## config.mk

```make
export PLATFORM = asap7
export DESIGN_NAME = trigger_capture_ctrl
export DESIGN_NICKNAME = d
export VERILOG_FILES = /design/src/rtl/scope_pkg.sv /design/src/rtl/trigger_detect.sv /design/src/rtl/trigger_capture_ctrl.sv
export SDC_FILE = /design/constraint.sdc
export NUM_CORES = 1
export LEC_CHECK = 0
export ABC_AREA = 1
export BUFFER_PORTS_ARGS = -buffer_cell BUFx2_ASAP7_75t_R
export CORE_MARGIN = 1
export CORE_UTILIZATION = 25
export CORNER = TC
export CTS_CLUSTER_DIAMETER = 5
export DETAILED_ROUTE_END_ITERATION = 10
export PLACE_DENSITY = 0.52
export SYNTH_ARGS = -nofsm -noshare
export SYNTH_HDL_FRONTEND = slang
export SYNTH_SLANG_ARGS = --single-unit
```

## constraint.sdc

```tcl
# times in ps, capacitances in fF
create_clock -name i_clk -period 567 [get_ports i_clk]
set_input_delay 85.05 -clock i_clk [delete_from_list [all_inputs] [get_ports i_clk]]
set_output_delay 85.05 -clock i_clk [all_outputs]
set_load 2 [all_outputs]
```

## src/rtl/scope_pkg.sv

```systemverilog
// Shared acquisition/measurement definitions: capture FSM states, trigger
// edge encodings and the default RAM geometry.
package scope_pkg;

    localparam int SCOPE_ADDR_WIDTH   = 15;
    localparam int SCOPE_SAMPLE_WIDTH = 8;

    typedef enum logic [2:0] {
        ST_IDLE     = 3'd0,
        ST_PREFILL  = 3'd1,
        ST_ARMED    = 3'd2,
        ST_POSTFILL = 3'd3,
        ST_DONE     = 3'd4
    } cap_state_e;

    typedef enum logic {
        EDGE_RISING  = 1'b0,
        EDGE_FALLING = 1'b1
    } trig_edge_e;

    // States in which samples are accepted and written to the RAM.
    function automatic logic is_busy(input cap_state_e s);
        return (s == ST_PREFILL) || (s == ST_ARMED) || (s == ST_POSTFILL);
    endfunction

endpackage

```

## src/rtl/trigger_detect.sv

```systemverilog
// Edge/level trigger detector: keeps the previous accepted sample, compares
// the current one against the threshold and runs the auto-trigger timeout.
module trigger_detect
    import scope_pkg::*;
#(
    parameter int SAMPLE_WIDTH = SCOPE_SAMPLE_WIDTH,
    parameter int TIMEOUT_W    = 16
) (
    input  logic                    i_clk,
    input  logic                    i_reset,
    input  logic                    i_clear,
    input  logic                    i_sample_valid,
    input  logic [SAMPLE_WIDTH-1:0] i_sample_data,
    input  logic                    i_eval,
    input  logic                    i_trig_edge,
    input  logic [SAMPLE_WIDTH-1:0] i_trig_level,
    input  logic                    i_auto_mode,
    input  logic [TIMEOUT_W-1:0]    i_auto_timeout,
    output logic                    o_trig_hit,
    output logic                    o_forced_hit
);

    logic [SAMPLE_WIDTH-1:0] r_prev;
    logic                    r_prev_valid;
    logic [TIMEOUT_W-1:0]    r_tcnt;

    logic                    w_rise;
    logic                    w_fall;
    logic                    w_edge;
    logic                    w_timeout;
    logic [TIMEOUT_W:0]      w_tcnt_nxt;

    // Previous-sample history and armed-sample counter, restarted on every arm.
    always_ff @(posedge i_clk) begin
        if (i_reset || i_clear) begin
            r_prev       <= '0;
            r_prev_valid <= 1'b0;
            r_tcnt       <= '0;
        end else if (i_sample_valid) begin
            r_prev       <= i_sample_data;
            r_prev_valid <= 1'b1;
            if (i_eval) r_tcnt <= r_tcnt + TIMEOUT_W'(1);
        end
    end

    // Edge comparators and timeout match; an edge wins over a forced trigger.
    always_comb begin
        w_rise     = (r_prev < i_trig_level) && (i_sample_data >= i_trig_level);
        w_fall     = (r_prev > i_trig_level) && (i_sample_data <= i_trig_level);
        w_edge     = i_sample_valid && i_eval && r_prev_valid &&
                     ((trig_edge_e'(i_trig_edge) == EDGE_FALLING) ? w_fall : w_rise);
        w_tcnt_nxt = {1'b0, r_tcnt} + (TIMEOUT_W + 1)'(1);
        w_timeout  = i_sample_valid && i_eval && i_auto_mode &&
                     (i_auto_timeout != '0) && (w_tcnt_nxt == {1'b0, i_auto_timeout});
        o_trig_hit   = w_edge || w_timeout;
        o_forced_hit = w_timeout && !w_edge;
    end

endmodule

```

## src/rtl/trigger_capture_ctrl.sv

```systemverilog
// Acquisition front-end: streams samples into the circular sample RAM, runs
// the pre-trigger / trigger / post-trigger capture FSM and publishes the
// start address of the completed capture.
module trigger_capture_ctrl
    import scope_pkg::*;
#(
    parameter int ADDR_WIDTH   = SCOPE_ADDR_WIDTH,
    parameter int SAMPLE_WIDTH = SCOPE_SAMPLE_WIDTH,
    parameter int PRETRIG      = 256,
    parameter int CAPTURE_LEN  = 4096,
    parameter int TIMEOUT_W    = 16
) (
    input  logic                    i_clk,
    input  logic                    i_reset,
    input  logic                    i_arm,
    input  logic                    i_abort,
    input  logic                    i_auto_mode,
    input  logic [TIMEOUT_W-1:0]    i_auto_timeout,
    input  logic                    i_trig_edge,
    input  logic [SAMPLE_WIDTH-1:0] i_trig_level,
    input  logic                    i_sample_valid,
    input  logic [SAMPLE_WIDTH-1:0] i_sample_data,
    output logic                    o_wr_en,
    output logic [ADDR_WIDTH-1:0]   o_wr_addr,
    output logic [SAMPLE_WIDTH-1:0] o_wr_data,
    output logic                    o_triggered,
    output logic                    o_forced,
    output logic                    o_busy,
    output logic                    o_done,
    output logic [ADDR_WIDTH-1:0]   o_sample_start_address
);

    // Samples after the trigger sample needed to complete one capture.
    localparam int POST_LEN = CAPTURE_LEN - PRETRIG - 1;
    localparam int CNT_W    = $clog2(CAPTURE_LEN + 1);

    cap_state_e              r_state;
    cap_state_e              w_state_nxt;
    logic [CNT_W-1:0]        r_cnt;
    logic [ADDR_WIDTH-1:0]   r_ptr;
    logic [ADDR_WIDTH-1:0]   r_trig_addr;

    logic                    w_busy;
    logic                    w_acc;
    logic                    w_arm_go;
    logic                    w_trig_hit;
    logic                    w_forced_hit;
    logic                    w_enter_done;
    logic [ADDR_WIDTH-1:0]   w_t_addr;

    trigger_detect #(
        .SAMPLE_WIDTH (SAMPLE_WIDTH),
        .TIMEOUT_W    (TIMEOUT_W)
    ) u_detect (
        .i_clk          (i_clk),
        .i_reset        (i_reset),
        .i_clear        (w_arm_go),
        .i_sample_valid (w_acc),
        .i_sample_data  (i_sample_data),
        .i_eval         (r_state == ST_ARMED),
        .i_trig_edge    (i_trig_edge),
        .i_trig_level   (i_trig_level),
        .i_auto_mode    (i_auto_mode),
        .i_auto_timeout (i_auto_timeout),
        .o_trig_hit     (w_trig_hit),
        .o_forced_hit   (w_forced_hit)
    );

    // Acceptance qualifiers and next-state; abort overrides arm and trigger.
    always_comb begin
        w_busy   = is_busy(r_state);
        w_acc    = w_busy && i_sample_valid && !i_abort;
        w_arm_go = i_arm && !i_abort && ((r_state == ST_IDLE) || (r_state == ST_DONE));
        // A trigger straight into DONE has not latched T yet, so use the pointer.
        w_t_addr = (r_state == ST_ARMED) ? r_ptr : r_trig_addr;

        w_state_nxt = r_state;
        if (i_abort) begin
            w_state_nxt = ST_IDLE;
        end else begin
            case (r_state)
                ST_IDLE, ST_DONE: begin
                    if (i_arm) w_state_nxt = (PRETRIG == 0) ? ST_ARMED : ST_PREFILL;
                end
                ST_PREFILL: begin
                    if (w_acc && (r_cnt == CNT_W'(PRETRIG - 1))) w_state_nxt = ST_ARMED;
                end
                ST_ARMED: begin
                    if (w_trig_hit) w_state_nxt = (POST_LEN == 0) ? ST_DONE : ST_POSTFILL;
                end
                ST_POSTFILL: begin
                    if (w_acc && (r_cnt == CNT_W'(POST_LEN - 1))) w_state_nxt = ST_DONE;
                end
                default: w_state_nxt = ST_IDLE;
            endcase
        end
        w_enter_done = (r_state != ST_DONE) && (w_state_nxt == ST_DONE);
    end

    // State register.
    always_ff @(posedge i_clk) begin
        if (i_reset) r_state <= ST_IDLE;
        else         r_state <= w_state_nxt;
    end

    // Per-phase sample counter, restarted on every state change.
    always_ff @(posedge i_clk) begin
        if (i_reset)                     r_cnt <= '0;
        else if (r_state != w_state_nxt) r_cnt <= '0;
        else if (w_acc)                  r_cnt <= r_cnt + CNT_W'(1);
    end

    // RAM write port, circular pointer and trigger address latch.
    always_ff @(posedge i_clk) begin
        if (i_reset) begin
            o_wr_en     <= 1'b0;
            o_wr_addr   <= '0;
            o_wr_data   <= '0;
            o_triggered <= 1'b0;
            r_ptr       <= '0;
            r_trig_addr <= '0;
        end else begin
            o_wr_en     <= w_acc;
            o_triggered <= w_trig_hit;
            if (w_acc) begin
                o_wr_addr <= r_ptr;
                o_wr_data <= i_sample_data;
                r_ptr     <= r_ptr + ADDR_WIDTH'(1);
            end
            if (w_trig_hit) r_trig_addr <= r_ptr;
        end
    end

    // Capture status: done / forced flags and published start address.
    always_ff @(posedge i_clk) begin
        if (i_reset) begin
            o_done                 <= 1'b0;
            o_forced               <= 1'b0;
            o_sample_start_address <= '0;
        end else if (i_abort) begin
            o_done <= 1'b0;
        end else if (w_arm_go) begin
            o_done   <= 1'b0;
            o_forced <= 1'b0;
        end else begin
            if (w_trig_hit) o_forced <= w_forced_hit;
            if (w_enter_done) begin
                o_done                 <= 1'b1;
                o_sample_start_address <= w_t_addr - ADDR_WIDTH'(PRETRIG);
            end
        end
    end

    assign o_busy = w_busy;

endmodule
```

==> run metrics, run 1 <==
type of the worst setup path register to register; Netlist Area Pre-Place ~100 sq um; Final Skew 5.63 ps; final instance area around 120 sq um; area of the multi-input gates 61.6 sq um; Vias around 6.9k; Syn-to-layout area delta 13.6%; PD cells ~5000 nW/um^2; CTS HTree Levels 4; hold_buf cts 0; Achievable Freq between 2 and 2.5 GHz; Yosys top cell area share 0.316; nature of the critical path endpoint register; initial core utilization 0.253; cell taking the most area after synthesis DFFHQNx1; CTS tree built; maximum vdd drop roughly 2.0 mV; Worst Hold Class input pin to register; Most Frequent Cell on Critical Path NAND2x2; Clock transition at path regs ~15 ps; ranking of synthesized cells by area DFFHQNx1, NAND2x1, AOI21x1, INVx1, NOR2x1; startpoint types register; Setup Viol. Count Final 0; die width about 22 microns; vias in the first global route approximately 6.5k; most frequent cell after synthesis INVx1; DPL Wire Length roughly 1.6 mm; DRT iter0 DRCs 146; Die H roughly 22 microns; Core Area ~400 sq um; period utilisation layout 0.850; All-Layer GR Usage 0.0529; Syn. warnings 1; max_slew headroom 0.568; Max Buffers Root-to-Sink 2; DP Area 113 sq um; port bufs 81; Final ANT Viol Nets 0; first-pass GRT wire length 3.34 mm; ys async rst share 0; layout cell share with drive strength beyond 1 0.309; # rows 75; count of cell types in the netlist 35; most instantiated cells after synthesis INVx1, DFFHQNx1, NAND2x1; Static Leak approximately 110 nW; cell count after synthesis ~860; First-pass DRT Iterations 3; final setup margin about 85 ps; Worst-Margin Slew about 140 ps; worst-skew pair later-pin latency roughly 85 ps; ANT cells 0; Final min period around 480 ps; Crit-path slowest cell DFFHQNx1; DRC Markers 0; RSZ-0062 raised after global routing false; total wire length between 2 and 2.5 mm; Max FO, Critical Path 9; setup_tns 0 ps; CTS Root Cell BUFx4; cell chain of the critical path NOR2x2 -> NAND2x2 -> NOR2x2 -> NAND2x2 -> NOR2x2 -> NAND2x2 -> NAND2x2 -> NAND2x1 -> NAND2x1 -> INVx1 -> NAND3x1 -> OAI21x1 -> AOI21x1 -> BUFx6f -> NOR3x1; ys flop type DFFHQNx1; die area ~500 sq um; PostCTS Resize Cnt 0; total power approximately 0.00057 W; WL/cell between 1.5 and 2 microns; post-CTS setup buffer count 0; Ports 82; clock sinks between 100 and 150; max incr delay on CP about 75 ps; # fillers 1,922; Synth Area per Inst ~0.12 sq um; nets about 980; # Max-Cap Violations 0; drt via density about 6.3; register area between 30 and 40 sq um; grt total ovfl 0; TritonCTS buffer count 17; Placement Setup Slack approximately 90 ps; Syn Nets around 900; post-synthesis sequential area ratio 0.316; CP Data Required Time 632 ps; run status finished clean; largest net degree at the start of global routing 38; GPL Wtd Cong between 0.5 and 0.6; critical path arrival about 550 ps; Max Slew Vio Count 0; Final Hold Fails 0; Yosys reg bits 113
## worst max-delay path, delay by kind of cell (launching register included)
kind,cells,cell delay (ps)
DFF,1,75
buffers and inverters,2,64
and+or+nand+nor,11,249
AOI/OAI and AO/OA,2,65
## report_power, final
| part | internal, W | switching, W |
|---|---|---|
| combinational | 0.0000183 | 0.0000292 |
| clock | 0.000181 | 0.000107 |
| sequential | 0.000239 | 0.000000604 |
## kinds of logic (layout without fill, tap and decap cells)
family,after synthesis,after routing,synth area share
buffers and inverters,187,281,0.0920
xor gates and xnor gates,35,35,0.0542
adders and majority gates,5,5,0.00630
AOI/OAI and AO/OA,230,230,0.241
DFF,113,113,0.316
and+or+nand+nor,288,288,0.290
## final timing paths
check	start	endpoint	slack [ps]	depth (start not counted)
worst max-delay path	u_detect.r_tcnt[1]	r_cnt[1]	85	15
worst max register to register	u_detect.r_tcnt[1]	r_cnt[1]	85	15
worst min-delay path	i_sample_data[2]	u_detect.r_prev[2]	36	3
worst min register to register	r_trig_addr[12]	r_trig_addr[12]	53	1
## flip-flops by register name (all words and copies together) (netlist names)
register,count
o_done,1
o_forced,1
o_sample_start_address,15
o_triggered,1
o_wr_addr,15
o_wr_data,8
o_wr_en,1
r_cnt,13
r_ptr,15
r_state,3
r_trig_addr,15
u_detect.r_prev,8
u_detect.r_prev_valid,1
u_detect.r_tcnt,16
## metrics by stage
step,instances,hold WS [ps],utilization
2_1_floorplan,858,51.3,-
5_1_grt,1102,30.3,0.287
6_report,1102,36.2,0.287
3_5_place_dp,1071,53.3,0.274
3_3_place_gp,1071,52.8,0.274
4_1_cts,1102,31.6,0.287
## layout by cell type (no fill, tap or decap), types with 20 or more instances in the layout
cell	synthesis	routed
NAND2x1	90	90
XOR2x2	20	20
BUFx2	25	83
BUFx10	1	20
AND2x2	32	32
NOR2x1	72	72
OA21x2	57	57
AO21x1	43	43
AND3x1	29	29
DFFHQNx1	113	113
AOI21x1	65	65
OAI21x1	44	44
INVx1	154	153
## cell type report
type                       count  share of cell area
sequential                   113               0.278
inverter                     155              0.0575
multi-input combinational    558               0.521
timing repair buffer          95              0.0612
tap                          150              0.0370
clock inverter                 6             0.00394
clock buffer                  25              0.0413
## per-layer routing
layer  GRT usage  vias up  wire length (microns)
M6             0        0                      0
M2         0.126     3734                    955
M4        0.0207       49                    144
M1             -     2894                      -
M3        0.0973      216                    955
M7             0        -                      0
M5        0.0159        0                     66
Power figures use the tool's default switching activity.
==> run 2, diff against run 1 <==
Settings changed: CTS_BUF_LIST set to BUFx8_ASAP7_75t_R, GPL_TIMING_DRIVEN set to 0.
==> run 2 against run 1 <==
Against the previous run: core utilization rose by 0.12 points; critical path type unchanged; largest cell class unchanged; via count rose by 2.0%; global-route usage rose by 0.30 points; non-clock buffer count rose by 18; highest routed layer unchanged; die area did not move; combinational power rose by 3%; flip-flop and latch count did not move; register-to-register slack improved by 22 ps; critical path depth did not move; hold slack improved by 17 ps; wire length rose by 5.5%; clock skew fell by 1.3 ps.
==> run metrics, run 2 (same netlist as run 1, synthesis figures left out) <==
clock sinks 113 (unchanged); period utilisation layout 0.811 (-0.0392); Static Leak 109 nW (+0.21%); vias in the first global route 6,687 (+2.6%); DRC Markers 0 (unchanged); worst reg2reg path startpoint u_detect.r_tcnt[1]; Worst Hold Path Cells 1 (-2); # Max-Cap Violations 0 (unchanged); setup_tns 0 ps (unchanged); die area 502 sq um (unchanged); TritonCTS buffer count 17 (unchanged); ANT cells 0 (unchanged); Vias 7,030 (+2.0%); Setup Viol. Count Final 0 (unchanged); FF-to-FF End r_cnt[6]; RSZ-0062 raised after global routing false; largest net degree at the start of global routing 17 (-55%); Ports 82 (unchanged); most frequent cells in the layout INVx1, DFFHQNx1, BUFx2; Top reg by flops u_detect.r_tcnt; port bufs 81 (unchanged); max_slew headroom 0.748 (+0.180); CTS HTree Levels 4 (unchanged); Worst Hold Class register to register; Max Slew Vio Count 0 (unchanged); R2R Setup Slk 107 ps (+22 ps); commonest non-fill, non-tap cell in the layout INVx1; internal cell power 0.000389 W (-11%); Final ANT Viol Nets 0 (unchanged); Achievable Freq 2.17 GHz (+4.8%); total wire length 2.24 mm (+5.5%); run status finished clean; post-CTS setup buffer count 0 (unchanged); CTS Root Cell BUFx8; startpoint types register; R2R depth 15 (unchanged); nature of the critical path endpoint register; Clock transition at path regs 16 ps (about the same); initial core utilization 0.253 (unchanged); Core Area 412 sq um (unchanged); Worst-Margin Slew 80.8 ps (-57.6 ps); layout cell share with drive strength beyond 1 0.320 (+0.0108); Clock power frac 0.446 (-0.054); Switch Pwr 0.000131 W (-3.7%); DRT iter0 DRCs 85 (-42%); worst-skew pair later-pin latency 63 ps (-22 ps); first-pass GRT wire length 3.50 mm (+4.8%); nets 997 (+1.8%); Final Hold Fails 0 (unchanged); Sw Ratio 0.253 (+0.0151); All-Layer GR Usage 0.0559 (+0.00304); maximum vdd drop 1.84 mV (-7.9%); PD cells 4380 nW/um^2 (-9.8%); die width 22.4 microns (unchanged); Final Skew 4.35 ps (-1.29 ps); final instance area 119 sq um (+0.41%); worst setup path startpoint u_detect.r_tcnt[1]; Die H 22.4 microns (unchanged); Hold EP r_trig_addr[10]; Final min period 460 ps (-22.2 ps); hold_buf cts 0 (unchanged); type of the worst setup path register to register; Comb power frac 0.094 (+0.011); PostCTS Resize Cnt 0 (unchanged); GPL Wtd Cong 0.530 (about the same); First-pass DRT Iterations 3 (unchanged); grt total ovfl 0 (unchanged); WL/cell 2.00 microns (+3.8%); # rows 75 (unchanged); WHS 53.1 ps (+16.9 ps); Post-Layout Cell Count 1,120 (+1.6%); Reg power frac 0.460 (+0.043); Max Buffers Root-to-Sink 2 (unchanged); Syn-to-layout area delta 14.1%; drt via density 6.28 (+0.35%); critical path arrival 509 ps (-39 ps); CP Data Required Time 616 ps (-16 ps); Hold Crit Start r_trig_addr[10]; DPL Wire Length 1.76 mm (+7.6%); Max FO, Critical Path 10 (+1); max reg flops 16 (unchanged); CTS tree built; DP Area 114 sq um (+1.3%); Post-Place Cells 1,089 (+1.7%)
[run 2: changes by cell type in the layout (fill, tap and decap cells not counted), moves of 2 or more]
cell and delta:
BUFx2 +23, BUFx8 +21, BUFx10 -19, BUFx3 -8
INVx1 +2, INVx2 +2, INVx3 -2, INVx4 +2
[run 2: area by class of cell]
class	count	area (sq um)
repair buffers	81	5.90
flip-flops and latches	113	33.0
plain buffers	32	2.78
multi-input cells	558	61.6
clock inverters	10	0.729
fillers	1968	293
clock buffers	21	3.67
well taps	150	4.37
inverters	155	6.79
[run 2: through the flow]
stage	setup slack (ps)	total power [W]	util
3_5_place_dp	53.7	0.000297	0.277
2_1_floorplan	151	0.000283	-
5_1_grt	77.3	0.000537	0.288
6_report	107	0.000520	0.288
4_1_cts	102	0.000526	0.288
3_3_place_gp	55.6	0.000297	0.277
[run 2: critical path, cell delays in order (launching register included)]
cell	delay, ps
DFFHQNx1	75
NOR2x2	32
NAND2x2	27
NOR2x2	34
NAND2x2	28
NOR2x2	23
NAND2x2	28
NAND2x2	14
NAND2x1	14
NAND2x1	16
INVx1	18
NAND3x1	13
OAI21x1	21
AOI21x1	27
BUFx10	44
NOR3x2	16
[run 2: metal layers]
| layer | GRT usage | vias to the layer above | wire length (microns) |
|---|---|---|---|
| M3 | 0.108 | 224 | 1040 |
| M2 | 0.133 | 3829 | 1030 |
| M4 | 0.0174 | 47 | 126 |
| M6 | 0 | 0 | 0 |
| M7 | 0 | - | 0 |
| M5 | 0.0144 | 0 | 49 |
| M1 | - | 2930 | - |
[run 2: worst max-delay path by stage]
| stage | end | slack, ps | depth (start not counted) |
|---|---|---|---|
| 6_report | r_cnt[6] | 107 | 15 |
| 5_1_grt | r_cnt[5] | 77 | 12 |
| 4_1_cts | r_cnt[11] | 102 | 12 |
| 3_5_place_dp | r_cnt[6] | 54 | 13 |
| 3_3_place_gp | r_cnt[7] | 56 | 13 |
| 2_1_floorplan | r_cnt[10] | 151 | 15 |
[run 2: power by group through the flow]
| stage | combinational [W] | sequential (W) | clock [W] |
|---|---|---|---|
| 2_1_floorplan | 0.0000358 | 0.000247 | 0 |
| 3_3_place_gp | 0.0000498 | 0.000247 | 0 |
| 3_5_place_dp | 0.0000498 | 0.000247 | 0 |
| 4_1_cts | 0.0000500 | 0.000239 | 0.000237 |
| 5_1_grt | 0.0000523 | 0.000239 | 0.000245 |
| 6_report | 0.0000491 | 0.000239 | 0.000232 |
==> run 3, diff against run 2 <==
Settings changed: ABC_AREA 1 to 0.
Clock period 567 ps to 460 ps, I/O delays scaled along.
==> run 3 against run 2 <==
Against the previous run: register-to-register slack got worse by 89 ps; final area decreased by 12%; global-route usage fell by 0.12 points; combinational power up 4%; hold slack got worse by 25 ps; final cell count is 18% lower; sequential share of layout area up 3.8 points; via count shrank 13%; wire length decreased by 14%; setup slack got worse by 89 ps; first-iteration DRC count did not move; critical endpoint is now r_state[0]; largest power group unchanged.
==> run metrics, run 3 <==
Final min period 442 ps (-17.7 ps); port bufs 80 (-1.2%); DPL Wire Length 1.48 mm (-16%); Syn Nets 708 (-21%); cell taking the most area after synthesis DFFHQNx1; total wire length 1.93 mm (-14%); worst setup path startpoint u_detect.r_tcnt[1]; Core Area 358 sq um (-13%); First-pass DRT Iterations 4 (+1); Top reg by flops u_detect.r_tcnt; max_slew headroom 0.670 (-0.0773); Die H 21.0 microns (-6.3%); most instantiated cells after synthesis DFFHQNx1, INVx1, NAND2x1; CTS Root Cell BUFx8; ys flop type DFFHQNx1; Post-Layout Cell Count 923 (-18%); wire length on M2 822 microns (-20%); maximum vdd drop 1.88 mV (+2.2%); # Max-Cap Violations 0 (unchanged); initial core utilization 0.252 (-0.000662); Yosys top cell area share 0.365 (+0.0487); startpoint types register; worst-skew pair later-pin latency 64 ps (about the same); # rows 70 (-6.7%); ANT cells 0 (unchanged); clock sinks 113 (unchanged); PostCTS Resize Cnt 0 (unchanged); commonest non-fill, non-tap cell in the layout BUFx2; ranking of synthesized cells by area DFFHQNx1, AOI211x1, OA211x2, XOR2x2, XNOR2x2; routed wl M3 926 microns (-11%); Netlist Area Pre-Place 90.2 sq um (-13%); register area 33.0 sq um (unchanged); Vias 6,122 (-13%); DRT iter0 DRCs 85 (unchanged); Final ANT Viol Nets 0 (unchanged); post-synthesis sequential area ratio 0.365 (+0.0487); post-CTS setup buffer count 0 (unchanged); type of the worst setup path register to register; Worst-Margin Slew 106 ps (+24.7 ps); worst reg2reg path startpoint u_detect.r_tcnt[1]; TritonCTS buffer count 17 (unchanged); vias in the first global route 5,669 (-15%); CTS HTree Levels 4 (unchanged); grt total ovfl 0 (unchanged); most frequent cell after synthesis DFFHQNx1; hold_buf cts 0 (unchanged); CTS tree built; setup_tns 0 ps (unchanged); Worst Hold Class input pin to register; CP Data Required Time 511 ps (-105 ps); count of cell types in the netlist 38 (+8.6%); area of the multi-input gates 49.9 sq um (-19%); die width 21.0 microns (-6.3%); layout cell share with drive strength beyond 1 0.430 (+0.111); WL/cell 2.09 microns (+4.5%); Syn-to-layout area delta 15.9%; Max Slew Vio Count 0 (unchanged); All-Layer GR Usage 0.0547 (-0.00120); max reg flops 16 (unchanged); Synth Area per Inst 0.135 sq um (+11%); die area 441 sq um (-12%); Static Leak 98.3 nW (-10%); Setup Viol. Count Final 0 (unchanged); Achievable Freq 2.26 GHz (+4.0%); cell count after synthesis 669 (-22%); RSZ-0062 raised after global routing false; first-pass GRT wire length 2.98 mm (-15%); Ports 82 (unchanged); run status finished clean; critical path arrival 493 ps (-16 ps); GPL Wtd Cong 0.533 (+0.64%); ys async rst share 0 (unchanged); nets 809 (-19%); Syn. warnings 1 (unchanged); Max Buffers Root-to-Sink 2 (unchanged); # fillers 1,687 (-14%); PD cells 5960 nW/um^2 (+36%); drt via density 6.63 (+5.7%); Final Hold Fails 0 (unchanged); nature of the critical path endpoint register; Max FO, Critical Path 10 (unchanged); M4 routed WL 119 microns (-5.6%); DRC Markers 0 (unchanged); Clock transition at path regs 16 ps (about the same); Yosys reg bits 113 (unchanged); Post-Place Cells 889 (-18%); Final Skew 4.84 ps (+0.491 ps); Hold Crit Start i_abort; period utilisation layout 0.961 (+0.150); most frequent cells in the layout BUFx2, DFFHQNx1, INVx1; largest net degree at the start of global routing 17 (unchanged)
-- run 3: changes by cell type in the layout (fill, tap and decap cells not counted), moves of 30 or more --
cell and change:
AOI21x1 -60, NOR2x1 -61, NAND2x1 -41, INVx1 -73, OA211x2 +30, AOI211x1 +34, AO21x1 -31, OA21x2 -31
OR3x1 +33
-- run 3: metrics by stage --
| step | worst slack [ps] | hold WS [ps] | power (W) | utilization | cell area (sq um) |
|---|---|---|---|---|---|
| finish | 17.9 | 28.4 | 0.000623 | 0.292 | 105 |
| global route | 5.23 | 26.3 | 0.000640 | 0.292 | 105 |
| CTS | 2.83 | 26.5 | 0.000628 | 0.291 | 104 |
| detailed placement | 0.848 | 59.0 | 0.000357 | 0.280 | 100 |
| global placement | 0.935 | 59.1 | 0.000357 | 0.280 | 100 |
| floorplan | 29.3 | 56.4 | 0.000340 | - | 90.2 |
-- run 3: final timing paths --
path | endpoint | slack, ps | depth (start not counted)
min | r_state[2] | 28 | 2
max reg2reg | r_state[0] | 18 | 12
max | r_state[0] | 18 | 12
min reg2reg | o_sample_start_address[11] | 59 | 1
-- run 3: logic make-up (layout without fill, tap and decap cells) --
group	Yosys count	count (layout)	share of synthesized area
compound gates	154	154	0.222
simple gates	214	214	0.222
flops	113	113	0.365
xor+xnor	60	60	0.107
buf+inv	127	241	0.0819
fa+ha+maj	1	1	0.00145
-- run 3: per-layer routing --
metal,share of wire,vias to the layer above,track usage
M1,-,2517,-
M2,0.43,3336,0.123
M3,0.48,213,0.107
M4,0.062,56,0.0210
M5,0.031,0,0.0169
M6,0,0,0
M7,0,-,0
-- run 3: power breakdown --
| part | leakage (nW) | switching [W] | internal [W] |
|---|---|---|---|
| Clock | 5.53 | 0.000132 | 0.000145 |
| Combinational | 68.0 | 0.0000267 | 0.0000241 |
| Sequential | 24.7 | 0.00000101 | 0.000295 |
-- run 3: cell type report --
type,instances,share of cell area
multi-input combinational,429,0.477
sequential,113,0.315
tap,140,0.0390
timing repair buffer,82,0.0574
inverter,81,0.0339
buffer,46,0.0368
clock buffer,18,0.0301
clock inverter,14,0.0106
-- run 3: worst max-delay path, cell delays in order (launching register included) --
cell	delay (ps)
DFFHQNx1	53
BUFx6f	24
OR4x1	39
BUFx6f	24
OR2x6	29
OR4x1	53
OR2x2	33
XNOR2x1	13
AND5x2	55
AO21x1	26
BUFx6f	24
BUFx12f	22
OA31x2	28
